File: src/rtl/mem_access_unit_pkg.sv
// Shared types and helpers for the MEM-stage access unit.
//   mem_state_e : access FSM states
//   F3_*        : RV64 load/store funct3 size/sign codes
//   mem_req_t   : captured copy of the MEM-stage request
//   size_mask   : byte-lane mask for an access size, before lane shifting
//   is_misaligned : natural-alignment test for an access size
package mem_access_unit_pkg;

  typedef enum logic [2:0] {
    IDLE  = 3'd0,
    REQ   = 3'd1,
    RESP  = 3'd2,
    DRAIN = 3'd3,
    DONE  = 3'd4
  } mem_state_e;

  localparam logic [2:0] F3_B  = 3'b000;
  localparam logic [2:0] F3_H  = 3'b001;
  localparam logic [2:0] F3_W  = 3'b010;
  localparam logic [2:0] F3_D  = 3'b011;
  localparam logic [2:0] F3_BU = 3'b100;
  localparam logic [2:0] F3_HU = 3'b101;
  localparam logic [2:0] F3_WU = 3'b110;

  // addr is kept at the widest supported width; the top truncates.
  typedef struct packed {
    logic        write;
    logic [63:0] addr;
    logic [63:0] wdata;
    logic [2:0]  funct3;
  } mem_req_t;

  // funct3[1:0] alone encodes the size; 3'b111 falls into the D slot.
  function automatic logic [7:0] size_mask(input logic [2:0] f3);
    case (f3[1:0])
      2'b00:   size_mask = 8'h01;
      2'b01:   size_mask = 8'h03;
      2'b10:   size_mask = 8'h0F;
      default: size_mask = 8'hFF;
    endcase
  endfunction

  function automatic logic is_misaligned(input logic [2:0] f3, input logic [2:0] off);
    case (f3[1:0])
      2'b00:   is_misaligned = 1'b0;
      2'b01:   is_misaligned = off[0];
      2'b10:   is_misaligned = (off[1:0] != 2'b00);
      default: is_misaligned = (off != 3'b000);
    endcase
  endfunction

endpackage

File: src/rtl/mem_access_unit_if.sv
// Data-cache / bus request-response channel.
// Handshake: a request transfers on the cycle where req_valid and req_ready are
// both high; once req_valid rises the master holds req_write/addr/wdata/wstrb
// stable until that transfer (or until the master withdraws it on a flush).
// Each accepted load returns exactly one resp_valid pulse carrying resp_rdata;
// stores get no response.
//   master : the access unit (drives request, receives response)
//   slave  : the cache / bus model
interface mem_access_unit_if #(
  parameter int ADDR_W = 64
);
  logic              req_valid;
  logic              req_ready;
  logic              req_write;
  logic [ADDR_W-1:0] req_addr;
  logic [63:0]       req_wdata;
  logic [7:0]        req_wstrb;
  logic              resp_valid;
  logic [63:0]       resp_rdata;

  modport master (
    output req_valid, req_write, req_addr, req_wdata, req_wstrb,
    input  req_ready, resp_valid, resp_rdata
  );

  modport slave (
    input  req_valid, req_write, req_addr, req_wdata, req_wstrb,
    output req_ready, resp_valid, resp_rdata
  );
endinterface

File: src/rtl/mem_access_unit_lsu_align.sv
// lsu_align: purely combinational lane alignment for one 8-byte bus word.
//   funct3   in  access size/sign code
//   offset   in  byte offset addr[2:0]
//   st_data  in  unshifted store data
//   ld_raw   in  raw 8-byte word from the bus
//   st_wdata out store data moved to its byte lane
//   st_wstrb out byte enables, truncated at the word boundary
//   ld_data  out load value moved to bit 0 and sign/zero extended
module lsu_align
  import mem_access_unit_pkg::*;
(
  input  logic [2:0]  funct3,
  input  logic [2:0]  offset,
  input  logic [63:0] st_data,
  input  logic [63:0] ld_raw,
  output logic [63:0] st_wdata,
  output logic [7:0]  st_wstrb,
  output logic [63:0] ld_data
);
  logic [63:0] shifted;

  always_comb begin
    // An 8-bit shift drops lanes past the word end, giving truncated strobes.
    st_wstrb = size_mask(funct3) << offset;
    st_wdata = st_data << {offset, 3'b000};
    shifted  = ld_raw >> {offset, 3'b000};
    case (funct3)
      F3_B:    ld_data = {{56{shifted[7]}}, shifted[7:0]};
      F3_H:    ld_data = {{48{shifted[15]}}, shifted[15:0]};
      F3_W:    ld_data = {{32{shifted[31]}}, shifted[31:0]};
      F3_BU:   ld_data = {56'd0, shifted[7:0]};
      F3_HU:   ld_data = {48'd0, shifted[15:0]};
      F3_WU:   ld_data = {32'd0, shifted[31:0]};
      default: ld_data = shifted;  // D and 3'b111
    endcase
  end
endmodule

File: src/rtl/mem_access_unit.sv
// mem_access_unit: MEM-stage load/store engine. Turns the held EXE->MEM
// request into one bus transaction and stalls the pipeline until it completes.
//   clk, rst (async, active-low), flush
//   req_valid/req_write/req_addr/req_wdata/req_funct3 : MEM-stage request
//   mem_ready    : MEM stage may advance this cycle
//   load_data    : aligned, extended load result (valid with mem_ready on a load)
//   bus          : request/response channel (master side)
//   exc_misalign/exc_store : misalignment trap, present only with MEM_MISALIGN_TRAP_EN
//   state_dbg    : current FSM state
// Build option: define MEM_MISALIGN_TRAP_EN to trap misaligned H/W/D accesses
// instead of issuing them to the bus.
module mem_access_unit
  import mem_access_unit_pkg::*;
#(
  parameter int ADDR_W = 64,
  parameter int XLEN   = 64
) (
  input  logic              clk,
  input  logic              rst,
  input  logic              flush,
  input  logic              req_valid,
  input  logic              req_write,
  input  logic [ADDR_W-1:0] req_addr,
  input  logic [XLEN-1:0]   req_wdata,
  input  logic [2:0]        req_funct3,
  output logic              mem_ready,
  output logic [XLEN-1:0]   load_data,
  mem_access_unit_if.master bus,
  output logic              exc_misalign,
  output logic              exc_store,
  output mem_state_e        state_dbg
);

  mem_state_e state_q, state_d;
  mem_req_t   req_q, req_d;
  logic [63:0] load_data_q, load_data_d;
  logic [63:0] st_wdata, ld_data;
  logic [7:0]  st_wstrb;
`ifdef MEM_MISALIGN_TRAP_EN
  logic trap_q, trap_d;
`endif

  lsu_align u_align (
    .funct3   (req_q.funct3),
    .offset   (req_q.addr[2:0]),
    .st_data  (req_q.wdata),
    .ld_raw   (bus.resp_rdata),
    .st_wdata (st_wdata),
    .st_wstrb (st_wstrb),
    .ld_data  (ld_data)
  );

  always_comb begin
    state_d     = state_q;
    req_d       = req_q;
    load_data_d = load_data_q;
    mem_ready   = 1'b0;
`ifdef MEM_MISALIGN_TRAP_EN
    trap_d      = trap_q;
`endif
    case (state_q)
      IDLE: begin
        mem_ready = !req_valid;
        if (req_valid && !flush) begin
          req_d = '{write: req_write, addr: 64'(req_addr),
                    wdata: req_wdata, funct3: req_funct3};
          state_d = REQ;
`ifdef MEM_MISALIGN_TRAP_EN
          trap_d = is_misaligned(req_funct3, req_addr[2:0]);
          if (trap_d) state_d = DONE;
`endif
        end
      end
      REQ: begin
        // A flush racing the handshake cannot un-send the request: a load
        // accepted that cycle still owes a response, so it must drain.
        if (bus.req_ready) begin
          if (req_q.write) state_d = flush ? IDLE : DONE;
          else             state_d = flush ? DRAIN : RESP;
        end else if (flush) begin
          state_d = IDLE;
        end
      end
      RESP: begin
        if (bus.resp_valid) begin
          load_data_d = ld_data;
          state_d     = DONE;
        end else if (flush) begin
          state_d = DRAIN;
        end
      end
      DRAIN: begin
        mem_ready = 1'b1;
        if (bus.resp_valid) state_d = IDLE;
      end
      DONE: begin
        mem_ready = 1'b1;
        state_d   = IDLE;
      end
      default: state_d = IDLE;
    endcase
  end

  always_ff @(posedge clk or negedge rst) begin
    if (!rst) begin
      state_q     <= IDLE;
      req_q       <= '0;
      load_data_q <= '0;
    end else begin
      state_q     <= state_d;
      req_q       <= req_d;
      load_data_q <= load_data_d;
    end
  end

`ifdef MEM_MISALIGN_TRAP_EN
  always_ff @(posedge clk or negedge rst) begin
    if (!rst) trap_q <= 1'b0;
    else      trap_q <= trap_d;
  end
  assign exc_misalign = (state_q == DONE) && trap_q;
  assign exc_store    = (state_q == DONE) && trap_q && req_q.write;
`else
  assign exc_misalign = 1'b0;
  assign exc_store    = 1'b0;
`endif

  assign bus.req_valid = (state_q == REQ);
  assign bus.req_write = req_q.write;
  assign bus.req_addr  = {req_q.addr[ADDR_W-1:3], 3'b000};
  assign bus.req_wdata = st_wdata;
  assign bus.req_wstrb = req_q.write ? st_wstrb : 8'h00;
  assign load_data     = load_data_q;
  assign state_dbg     = state_q;

endmodule

File: src/flat_wrapper.sv
// flat-port wrapper written by rule: the top's interface ports become plain ports
module mem_access_unit_flat import mem_access_unit_pkg::*;
#(
  parameter int ADDR_W = 64,
  parameter int XLEN   = 64
)
  (clk, rst, flush, req_valid, req_write, req_addr, req_wdata, req_funct3, mem_ready, load_data, exc_misalign, exc_store, state_dbg, bus_req_valid, bus_req_write, bus_req_addr, bus_req_wdata, bus_req_wstrb, bus_req_ready, bus_resp_valid, bus_resp_rdata);
  mem_access_unit_if #(.ADDR_W(ADDR_W)) bus_i ();
  input  logic clk;
  input  logic rst;
  input  logic flush;
  input  logic req_valid;
  input  logic req_write;
  input  logic [ADDR_W-1:0] req_addr;
  input  logic [XLEN-1:0] req_wdata;
  input  logic [2:0] req_funct3;
  output logic mem_ready;
  output logic [XLEN-1:0] load_data;
  output logic exc_misalign;
  output logic exc_store;
  output mem_state_e state_dbg;
  output wire logic [$bits(bus_i.req_valid)-1:0] bus_req_valid;
  output wire logic [$bits(bus_i.req_write)-1:0] bus_req_write;
  output wire logic [$bits(bus_i.req_addr)-1:0] bus_req_addr;
  output wire logic [$bits(bus_i.req_wdata)-1:0] bus_req_wdata;
  output wire logic [$bits(bus_i.req_wstrb)-1:0] bus_req_wstrb;
  input wire logic [$bits(bus_i.req_ready)-1:0] bus_req_ready;
  input wire logic [$bits(bus_i.resp_valid)-1:0] bus_resp_valid;
  input wire logic [$bits(bus_i.resp_rdata)-1:0] bus_resp_rdata;
  assign bus_req_valid = bus_i.req_valid;
  assign bus_req_write = bus_i.req_write;
  assign bus_req_addr = bus_i.req_addr;
  assign bus_req_wdata = bus_i.req_wdata;
  assign bus_req_wstrb = bus_i.req_wstrb;
  assign bus_i.req_ready = bus_req_ready;
  assign bus_i.resp_valid = bus_resp_valid;
  assign bus_i.resp_rdata = bus_resp_rdata;
  mem_access_unit #(.ADDR_W(ADDR_W), .XLEN(XLEN)) u_core (.clk(clk), .rst(rst), .flush(flush), .req_valid(req_valid), .req_write(req_write), .req_addr(req_addr), .req_wdata(req_wdata), .req_funct3(req_funct3), .mem_ready(mem_ready), .load_data(load_data), .bus(bus_i), .exc_misalign(exc_misalign), .exc_store(exc_store), .state_dbg(state_dbg));
endmodule
File: config.mk
export PLATFORM = asap7
export DESIGN_NAME = mem_access_unit_flat
export DESIGN_NICKNAME = d
export VERILOG_FILES = /design/src/rtl/mem_access_unit_pkg.sv /design/src/rtl/mem_access_unit_if.sv /design/src/rtl/mem_access_unit_lsu_align.sv /design/src/rtl/mem_access_unit.sv /design/src/flat_wrapper.sv
export SDC_FILE = /design/constraint.sdc
export NUM_CORES = 1
export LEC_CHECK = 0
export ABC_CLOCK_PERIOD_IN_PS = 400
export BUFFER_PORTS_ARGS = -buffer_cell BUFx3_ASAP7_75t_R
export CAP_MARGIN = 0
export CORE_MARGIN = 2
export CORE_UTILIZATION = 35
export CORNER = TC
export CTS_CLUSTER_DIAMETER = 40
export DETAILED_ROUTE_END_ITERATION = 7
export GPL_TIMING_DRIVEN = 0
export SYNTH_ARGS = -nofsm -noshare
export SYNTH_HDL_FRONTEND = slang
export SYNTH_HIERARCHICAL = 1
export SYNTH_MINIMUM_KEEP_SIZE = 0
export SYNTH_SLANG_ARGS = --single-unit
File: constraint.sdc
# times in ps, capacitances in fF
create_clock -name clk -period 400 [get_ports clk]
set_clock_uncertainty 5 [all_clocks]
set_input_delay 20 -clock clk [delete_from_list [all_inputs] [get_ports clk]]
set_output_delay 20 -clock clk [all_outputs]
set_load 0.5 [all_outputs]
### Yosys cells after proc, flatten, opt, wreduce, memory -nomap -nowiden

Cells that the tools add are included.

* flip-flop bits (word level): 199
* input bits: 202
* output and inout bits: 208
* word-level logic and storage cells: 48

* equality and inequality tests: 15
* shift-type cells: 3
* multiplexer cells: 14
* reduce and logical (&&, ||, !) cells: 10

Operators by type and width (count)
* $pmux W64 S6: 1
* $shl A64 B6 Y64: 1
* $shr A64 B6 Y64: 1
* $mux W3: 8
* $pmux W8 S3: 1
* $eq A3 B3 Y1 const B: 4
* $pmux W3 S4: 1
* $eq A3 B2 Y1 const B: 3
* $mux W8: 1
* $shl A8 B3 Y8: 1
* $eq A3 B1 Y1 const B: 2
* $logic_not A3 Y1: 2
* $reduce_and A2 Y1: 2
* $reduce_and A4 Y1: 1
* $ne A3 B2 Y1 const B: 1
* $ne A3 B3 Y1 const B: 1
* $eq A2 B1 Y1 const B: 1
* $eq A2 B2 Y1 const B: 1
* $logic_not A1 Y1: 2
* $logic_not A2 Y1: 1
* $ne A2 B1 Y1 const B: 1
* $ne A2 B2 Y1 const B: 1
* $pmux W1 S2: 1
* $reduce_or A2 Y1: 1
* 2 further kinds: 2

### Logic depth before layout (Yosys ltp)

Gate-level depths: netlist (run 1).

* depth in word-level cells: 4
* depth in mapped cells: 10
* depth with buffers taken out: 7

### Cells and area by module

Netlist (run 1), hierarchy kept.

By module, submodules not included
* mem_access_unit: times used 1, cells an instance 941, area an instance 133.509 µm², seq. area each 75.437 µm²
* lsu_align: times used 1, cells an instance 779, area an instance 74.096 µm², seq. area each 0.000 µm²

### Worst setup path after synthesis (run 1)

OpenSTA, ideal clock, no wires.

* path type: register to register
* start: register u_core/req_q[68] (netlist name)
* end: register u_core.load_data_q[33], in the netlist u_core/load_data[33]
* library setup time: 8.4 ps
* data arrival time: 307.8 ps
* required time: 386.6 ps
* setup slack: 78.8 ps
* cell stages (with the launch flop): 11
* buffers on the path: 3
* clock period less this slack: 321.2 ps
* path through: DFFASRHQNx1 > INVx1 > INVx2 > BUFx4f > AOI21x1 > AO22x1 > NOR3x1 > BUFx6f > BUFx3 > OR4x1 > AO21x2

* longest elaborated chain between the ends: 2

Ends and longest elaborated chain
* from (decl): line mem_access_unit.sv:35 `mem_req_t req_q, req_d;`
* from (signal assigned): line mem_access_unit.sv:111 `req_q <= req_d;`
* $shr A64 B6 Y64: line mem_access_unit_lsu_align.sv:26 `shifted = ld_raw >> {offset, 3'b000};`
* $pmux W64 S6: line mem_access_unit_lsu_align.sv:27 `case (funct3)`
* via u_core.ld_data[33]: line mem_access_unit.sv:37 `logic [63:0] st_wdata, ld_data;`
* to (signal assigned): line mem_access_unit.sv:112 `load_data_q <= load_data_d;`
* to (decl): line mem_access_unit.sv:36 `logic [63:0] load_data_q, load_data_d;`

The timed path passes the listed nets, and every way through them passes these cells.
A chain may end at the register's enable or synchronous reset.

### Worst setup path after layout (run 1)

* start: register u_core/req_q[67] (netlist name)
* end: output port bus_req_wdata[61]

* longest elaborated chain between the ends: 1

Ends and longest elaborated chain
* $shl A64 B6 Y64: line mem_access_unit_lsu_align.sv:25 `st_wdata = st_data << {offset, 3'b000};`
* to (decl): line flat_wrapper.sv:25 `output wire logic [$bits(bus_i.req_wdata)-1:0] bus_req_wdata;`

Every way passes these cells.

==> metrics.yaml, run 1 <==
timing:
  final_max_slew_viol_count: 0
  setup_tns_ps: 0
  period_share: 0.983
  period_minus_slack_ps: 393
  max_freq_mhz: 2540
  setup_viol: 0
  hold_violations: 0
  relSlewSlack: 0.468
  worstMarginPinSlew_ps: 170
  rsz0062_at_grt: "true"
  hold_slack_ps: 4.08
final_layout:
  area_delta_synth_final_pct: 50.4
  insertedDiodeCount: 0
  num-nets-final: 3110
  drive_above_1_share: 0.518
  filler_cell_count: 2956
  fin_area_um2: 312
drt:
  routed_via_density: 6.83
  m2_length_mm: 2.74
  drt_iter0_markers: 489
  vias: 21200
  drt.antenna.violating_nets: 0
  drc_errors: 0
  route.m3.wl_mm: 3.86
  wl_mm: 8.32
  routedWlPerCell_um: 2.69
  firstDrtPassIters: 4
  route.m4.wl_mm: 1.11
power:
  ir_drop_uv: 5720
  p_leak_nw: 255
  powerDensity_nw_per_um2: 19400
  power_mw: 6.05
clocking:
  cts_inserted_buffers: 17
  h-tree-depth: 4
  clock-sinks: 199
  clk_latency_ps: 87
  cts_tree: "built"
  clk_pin_slew_ps: 17
  cts_buffer_depth: 2
  root_buffer: "BUFx8"
synth:
  ys_types: 35
  synth.top_cell.area_share: 0.363
  ys_ff_latch: 199
  synth_warnings: 34
  synth_area_leaders: "DFFASRHQNx1 (36%), AO21x1 (10%), NOR2x1 (9.4%)"
  syn_avg_cell_area_um2: 0.121
  synth_seq_area_share: 0.363
  synth_common_cells: "INVx1 (259), AO21x1 (240), NOR2x1 (223)"
  synth_most_common_cell: "INVx1"
  async_reset_ff_frac: 1.00
  synthCells: 1720
  synthFlopType: "DFFASRHQNx1"
  synthesis.area_um2: 208
  synth_top_area_cell: "DFFASRHQNx1"
global_route:
  gr-usage-all-layers: 0.120
  grt_pass1_vias: 19200
  grt_pass1_wl_mm: 11.6
  grt_overflow: 0
  grt_max_degree: 76
worst_setup_path:
  worst-path-buf-inv: 5
  critPathMaxStageDelay_ps: 65
  cp_slowest_cell: "DFFASRHQNx1"
  cp_common_cell: "BUFx6f"
  cp_data_arrival_time_ps: 368
  cp_cell_sequence: "INVx2, BUFx6f, BUFx6f, BUFx12f, AND2x2, AOI21x1, AO21x2, OAI21x1, BUFx3"
  end_kind: "output pin"
  cp-start-kind: "register"
  crit_family: "buffers and inverters"
  crit_fanout: 10
  path_class: "register to output pin"
  cp_data_required_time_ps: 375
die:
  core_area_um2: 584
  core.rowCount: 89
  top_level_ports: 410
  die_h_um: 28.4
  die_w_um: 28.4
  floorplan.initialDensity: 0.356
  die-area_um2: 804
placement:
  dpl_cell_area_um2: 258
  hpwl_mm: 6.36
  gp_congestion: 0.626
  io_buffers: 404
hold_path:
  hold_class: "input pin to register"
run:
  drv_cap: 0
status:
  status: "finished clean"
repair_timing:
action | CTS | global route
endpoints found under the setup margin | 72 | 46
endpoints found under the hold margin | 255 | 25
gates cloned | 0 | 2
hold buffers | 509 | 25
setup buffers | 8 | 25
pin swaps | 2 | 12
per-stage QoR:
step | std cells | utilization | setup WS, ps
floorplan | 1922 | - | 78.8
global placement | 2504 | 0.440 | 18.6
detailed placement | 2507 | 0.442 | 16.7
CTS | 3049 | 0.525 | 0.254
global route | 3099 | 0.535 | -5.07
finish | 3099 | 0.535 | 6.77
power breakdown:
part	internal [mW]	leakage [nW]	total, mW	switching, mW
sequential	1.01	34.2	1.23	0.225
clock	0.324	11.4	0.620	0.296
combinational	2.27	209	4.19	1.92
layout make-up:
type                    instances  area [µm²]  area share
clock inverters                14        3.38      0.0108
plain buffers                 196        20.5      0.0657
well taps                     178        5.19      0.0166
multi-input cells            1051         103       0.329
flip-flops and latches        199        75.4       0.242
clock buffers                  18        5.48      0.0176
tie cells                     204        8.92      0.0286
repair buffers                976        78.9       0.253
inverters                     263        11.7      0.0375
cell families (layout without fill, tap and decap cells):
family,Yosys count,in the layout,synth area share
other,2,204,0.000421
flip-flops,199,199,0.363
AO/OA/AOI/OAI,518,518,0.264
AND/OR/NAND/NOR,533,533,0.229
buffers and inverters,468,1467,0.143
worst paths after layout:
check	startpoint	end	slack, ps	cells past startpoint
max	u_core/req_q[67]	bus_req_wdata[61]	7	9
min	req_wdata[61]	u_core/req_q[64]	4	5
max reg2reg	u_core/req_q[68]	u_core/load_data[40]	39	10
min reg2reg	u_core/load_data[5]	u_core/load_data[5]	71	2
max in group asynchronous	rst	u_core/bus.req_addr[21]	231	7
min in group asynchronous	rst	u_core/load_data[60]	18	6
tightest hold or removal path, delay by kind of cell:
family          cells  cell delay (ps)
compound gates      1               20
buf+inv             4               68
placed cells by master (no fill, tap or decap), types with 35 or more instances in the layout:
| cell type | Yosys | layout |
|---|---|---|
| AO21x2 | 50 | 58 |
| OA211x2 | 86 | 86 |
| AO21x1 | 240 | 232 |
| INVx1 | 259 | 256 |
| BUFx3 | 29 | 466 |
| OA21x2 | 40 | 40 |
| NOR2x1 | 223 | 222 |
| OR3x1 | 38 | 38 |
| TIEHIx1 | 1 | 199 |
| AND3x1 | 38 | 38 |
| NAND2x1 | 90 | 89 |
| DFFASRHQNx1 | 199 | 199 |
| AND2x2 | 90 | 88 |
| BUFx2 | 147 | 641 |
| BUFx6f | 20 | 35 |
layer usage:
layer	vias up	track usage	part of all wire
M1	7706	-	-
M2	11200	0.247	0.33
M3	1870	0.233	0.46
M4	338	0.0570	0.13
M5	8	0.0516	0.072
M6	0	0	0.0011
M7	-	0	0
flip-flops by register name, summed over array words and instances (netlist names):
| name | cells |
|---|---|
| u_core/bus.req_addr | 61 |
| u_core/req_q | 70 |
| u_core/state_dbg | 3 |
| u_core/bus.req_write | 1 |
| u_core/load_data | 64 |
No activity file was read; power rests on OpenSTA's default activity.
==> inputs of run 2 (changes only) <==
- ABC_CLOCK_PERIOD_IN_PS: 400 -> 413
- RECOVER_POWER: not set -> 25
- clock period: 400 -> 413 ps (I/O delays scaled with it)
==> run 2 against run 1 <==
The run now ends with max-slew violations unresolved. Die area stayed put. Combinational power fell by 5.3%. Via count is 0.53% lower. Critical path type unchanged. Critical endpoint is now bus_req_wdata[56].
==> metrics.yaml, run 2 (synthesized netlist as in run 1, its figures left out) <==
worst_setup_path:
  path_class: "register to output pin"
  cp-start-kind: "register"
  crit_fanout: 10  # unchanged
  cp_data_arrival_time_ps: 377  # +9 ps
  end_kind: "output pin"
  cp_data_required_time_ps: 387  # +12 ps
final_layout:
  final_common_cell: "BUFx2"
  filler_cell_count: 2952  # -0.14%
  area_delta_synth_final_pct: 48.4
  largest_register_ffs: 70  # unchanged
  insertedDiodeCount: 0  # unchanged
  drive_above_1_share: 0.514  # -0.00418
  num-nets-final: 3089  # -0.68%
  regArea_um2: 75.4  # unchanged
  multiInputGateArea_um2: 103  # about the same
  final_cell_mix: "BUFx2 (646), BUFx3 (451), INVx1 (256)"
  regMostFlops: "u_core/req_q"
timing:
  hold_violations: 0  # unchanged
  final_max_slew_viol_count: 112  # +112
  period_share: 0.975
  setup_slack_ps: 10.5  # +3.69 ps
  max_freq_mhz: 2480
  worstMarginPinSlew_ps: 365  # +195 ps
  relSlewSlack: -0.140  # -0.608
  period_minus_slack_ps: 403
  setup_viol: 0  # unchanged
placement:
  dp_slack_ps: 29.0  # +12.3 ps
  io_buffers: 404  # unchanged
  gp_congestion: 0.626  # unchanged
  hpwl_mm: 6.36  # unchanged
drt:
  firstDrtPassIters: 4  # unchanged
  wl_mm: 8.27  # -0.62%
  drt_iter0_markers: 590  # +21%
  routed_via_density: 6.84  # +0.15%
  drt.antenna.violating_nets: 0  # unchanged
  drc_errors: 0  # unchanged
  vias: 21000  # -0.53%
  routedWlPerCell_um: 2.69  # about the same
power:
  power_mw: 5.76  # -4.7%
  powerDensity_nw_per_um2: 18700  # -3.5%
  ir_drop_uv: 5160  # -9.8%
  p_leak_nw: 248  # -2.5%
die:
  die-area_um2: 804  # unchanged
  top_level_ports: 410  # unchanged
  die_w_um: 28.4  # unchanged
  core_area_um2: 584  # unchanged
  die_h_um: 28.4  # unchanged
  core.rowCount: 89  # unchanged
  floorplan.initialDensity: 0.356  # unchanged
global_route:
  grt_overflow: 0  # unchanged
  grt_max_degree: 76  # unchanged
  grt_pass1_vias: 19200  # -0.057%
  gr-usage-all-layers: 0.120  # -0.000220
  grt_pass1_wl_mm: 11.6  # -0.14%
run:
  drv_cap: 0  # unchanged
clocking:
  cts_buffer_depth: 2  # unchanged
  clock-sinks: 199  # unchanged
  clk_pin_slew_ps: 17  # about the same
  root_buffer: "BUFx8"
  cts_inserted_buffers: 17  # unchanged
  clk_latency_ps: 87  # about the same
  cts_tree: "built"
  h-tree-depth: 4  # unchanged
status:
  status: "finished with violations"
  violations: "max-slew violations"
hold_path:
  hold_class: "input pin to register"
[run 2: area by class of cell]
type / count / area share
buffer: 198 / 0.0626
sequential: 199 / 0.245
tap: 178 / 0.0168
clock buffer: 18 / 0.0178
timing repair buffer: 953 / 0.247
multi-input combinational: 1051 / 0.333
clock inverter: 14 / 0.0110
inverter: 263 / 0.0379
tie: 204 / 0.0290
[run 2: power breakdown]
group,total [mW],internal (mW),switching (mW)
clock network,0.601,0.314,0.287
registers,1.19,0.975,0.217
logic,3.97,2.13,1.84
[run 2: critical path, stage by stage, from the launching register on]
cell and delay [ps]:
DFFASRHQNx1 65, INVx2 22, INVx2 19, BUFx6f 25, BUFx3 29, BUFx6f 29
AOI21x1 26, AO21x2 36, OAI21x1 15, BUFx3 23
[run 2: through the flow]
stage | setup TNS [ps] | std cells | cell area, µm² | hold WS, ps | util
5_1_grt | -1.51 | 3078 | 308 | 0.0906 | 0.528
6_report | 0 | 3078 | 308 | 2.87 | 0.528
2_1_floorplan | 0 | 1922 | 216 | -5.51 | -
3_5_place_dp | 0 | 2507 | 258 | 34.9 | 0.442
3_3_place_gp | 0 | 2504 | 257 | 38.9 | 0.440
4_1_cts | 0 | 3044 | 305 | -2.02 | 0.523
[run 2: repair_timing]
item	CTS	global route
setup endpoints to repair	69	40
pin swaps	1	3
endpoints found under the hold margin	254	20
hold buffers	508	20
setup buffers	4	14
[run 2: per-layer routing]
| layer | global-route usage | up-vias | share of wire | wire length, µm |
|---|---|---|---|---|
| M7 | 0 | - | 0 | 0 |
| M6 | 0 | 0 | 0.00024 | 2 |
| M5 | 0.0499 | 8 | 0.070 | 577 |
| M4 | 0.0569 | 334 | 0.13 | 1110 |
| M3 | 0.234 | 1847 | 0.46 | 3840 |
| M2 | 0.247 | 11200 | 0.33 | 2740 |
| M1 | - | 7664 | - | - |
[run 2: path summary, 6_finish.rpt]
kind / start / end / slack, ps / depth (start not counted)
hold reg to reg: u_core/load_data[3] / u_core/load_data[3] / 71 / 2
hold / removal: req_wdata[59] / u_core/req_q[62] / 3 / 5
setup reg to reg: u_core/req_q[68] / u_core/load_data[40] / 56 / 10
setup / recovery: u_core/req_q[67] / bus_req_wdata[56] / 10 / 9
min in group asynchronous: rst / u_core/load_data[61] / 59 / 6
max in group asynchronous: rst / u_core/bus.req_addr[21] / 57 / 7
==> inputs of run 3 (changes only) <==
- BUFFER_PORTS_ARGS: -buffer_cell BUFx3_ASAP7_75t_R -> -buffer_cell BUFx2_ASAP7_75t_R
- CORE_MARGIN: 2 -> 1
==> run 3 against run 2 <==
Critical endpoint is now bus_req_wdata[61]. Count of clock-buffer cells in the layout unchanged. Global-route usage is 1.4 points higher. Cell count is 0.39% higher. Register-to-register slack lost 21 ps. Setup slack gained 0.53 ps. The run still ends with max-slew violations unresolved. Worst hold slack improved by 2.5 ps. Sequential power about the same. Wire length shrank 2.7%. Sequential share of layout area up 0.34 points. Flip-flop and latch count stayed put. Non-clock buffer count is 12 higher.
==> metrics.yaml, run 3 (synthesized netlist as in run 1, its figures left out) <==
timing:
  relSlewSlack: -0.119  # +0.0212
  rsz0062_at_grt: "true"
  hold_violations: 0  # unchanged
  hold_slack_ps: 5.35  # +2.48 ps
  period_share: 0.973  # -0.00128
  setup_tns_ps: 0  # unchanged
  final_max_slew_viol_count: 118  # +5.4%
  worstMarginPinSlew_ps: 358  # -6.79 ps
  period_minus_slack_ps: 402  # -0.527 ps
  max_freq_mhz: 2490  # +0.13%
  setup_viol: 0  # unchanged
power:
  ir_drop_uv: 5630  # +9.0%
  p_leak_nw: 235  # -5.3%
  powerDensity_nw_per_um2: 18500  # -0.95%
drt:
  drt.antenna.violating_nets: 0  # unchanged
  routed_via_density: 6.93  # +1.3%
  vias: 21400  # +1.7%
  drt_iter0_markers: 452  # -23%
  firstDrtPassIters: 5  # +1
  routedWlPerCell_um: 2.60  # -3.0%
  wl_mm: 8.05  # -2.7%
  drc_errors: 0  # unchanged
worst_setup_path:
  end_kind: "output pin"
  cp_slowest_cell: "DFFASRHQNx1"
  cp-start-kind: "register"
  cp_data_required_time_ps: 387  # about the same
  cp_common_cell: "BUFx6f"
  path_class: "register to output pin"
  worst-path-buf-inv: 6  # unchanged
  cp_cell_sequence: "INVx2, BUFx6f, BUFx6f, BUFx12f, BUFx6f, OA211x2, OR3x1, OAI21x1, BUFx2"
  crit_family: "buffers and inverters"
  cp_data_arrival_time_ps: 376  # about the same
  crit_fanout: 10  # unchanged
  critPathMaxStageDelay_ps: 63  # -2 ps
global_route:
  grt_pass1_vias: 19400  # +0.92%
  grt_pass1_wl_mm: 11.3  # -3.0%
  m4_usage: 0.0528  # -0.00403
  busiest_layer: "M2"
  grt_max_degree: 71  # -6.6%
  m3_usage: 0.270  # +0.0360
  gr-usage-all-layers: 0.133  # +0.0135
  m2_usage: 0.279  # +0.0321
  grt_overflow: 0  # unchanged
final_layout:
  final_common_cell: "BUFx2"
  area_delta_synth_final_pct: 46.4
  final_cell_mix: "BUFx2 (1059), INVx1 (256), AO21x1 (235)"
  regMostFlops: "u_core/req_q"
  insertedDiodeCount: 0  # unchanged
  largest_register_ffs: 70  # unchanged
  drive_above_1_share: 0.515  # +0.00166
  num-nets-final: 3101  # +0.39%
die:
  floorplan.initialDensity: 0.356  # unchanged
  top_level_ports: 410  # unchanged
  core_area_um2: 584  # unchanged
  die_w_um: 26.4  # -7.1%
  core.rowCount: 89  # unchanged
  die_h_um: 26.4  # -7.1%
  die-area_um2: 695  # -14%
clocking:
  clock-sinks: 199  # unchanged
  cts_tree: "built"
  clk_pin_slew_ps: 17  # about the same
  cts_inserted_buffers: 17  # unchanged
  cts_buffer_depth: 2  # unchanged
  root_buffer: "BUFx8"
  clk_latency_ps: 87  # about the same
  h-tree-depth: 4  # unchanged
placement:
  io_buffers: 404  # unchanged
  gp_congestion: 0.630  # +0.65%
  hpwl_mm: 5.94  # -6.6%
hold_path:
  hold_class: "input pin to register"
status:
  violations: "max-slew violations"
  status: "finished with violations"
run:
  drv_cap: 0  # unchanged
## run 3: worst paths after layout
path | endpoint | slack, ps | cells past startpoint | from
worst max-delay path | bus_req_wdata[61] | 11 | 9 | u_core/req_q[67]
worst min-delay path | u_core/req_q[66] | 5 | 5 | req_wdata[63]
worst max register to register | u_core/load_data[34] | 35 | 11 | u_core/req_q[68]
worst min register to register | u_core/load_data[1] | 71 | 2 | u_core/load_data[1]
max in group asynchronous | u_core/bus.req_addr[46] | 199 | 7 | rst
min in group asynchronous | u_core/bus.req_addr[30] | 71 | 6 | rst
## run 3: routing by layer
metal  vias to the layer above  wire length (µm)
M1                        7688                 -
M2                       11400              2650
M3                        1967              3900
M4                         329              1040
M5                           5               449
M6                           2                 1
M7                           -                 2
## run 3: layout make-up
class | count | area, µm²
repair buffers | 965 | 70.8
tie cells | 204 | 8.92
flip-flops and latches | 199 | 75.4
multi-input cells | 1051 | 103
clock inverters | 14 | 3.85
clock buffers | 18 | 5.38
well taps | 178 | 5.19
fillers | 2982 | 280
plain buffers | 198 | 20.0
inverters | 263 | 11.7
## run 3: timing repair
item	in CTS	in global routing
pin swaps	1	2
setup buffers	4	13
hold buffers	508	32
endpoints found under the hold margin	210	32
setup endpoints to repair	72	42
cloned	0	2
## run 3: worst reg2reg max path, stage delays in order, from the launching register on
cell         delay [ps]
DFFASRHQNx1          64
INVx2                24
BUFx3                25
BUFx3                18
AND2x2               21
AOI21x1              21
AO22x1               37
NOR3x1               25
BUFx6f               27
BUFx3                29
OR4x1                41
AO21x2               27
## run 3: stage by stage
step / util / area (µm²) / power (mW) / std cells / setup WS, ps
6_report: 0.520 / 304 / 5.63 / 3090 / 11.0
3_3_place_gp: 0.430 / 251 / 4.53 / 2504 / -6.07
5_1_grt: 0.520 / 304 / 5.80 / 3090 / -1.74
3_5_place_dp: 0.432 / 252 / 4.54 / 2506 / 33.2
4_1_cts: 0.513 / 300 / 5.48 / 3043 / 0.138
2_1_floorplan: - / 216 / 3.63 / 1922 / 91.8
## run 3: where the power goes
group	switching [mW]	internal [mW]	leakage [nW]	total, mW
sequential	0.228	0.975	34.2	1.20
clock	0.289	0.308	11.2	0.598
combinational	1.81	2.01	190	3.83
total	2.33	3.30	235	5.63
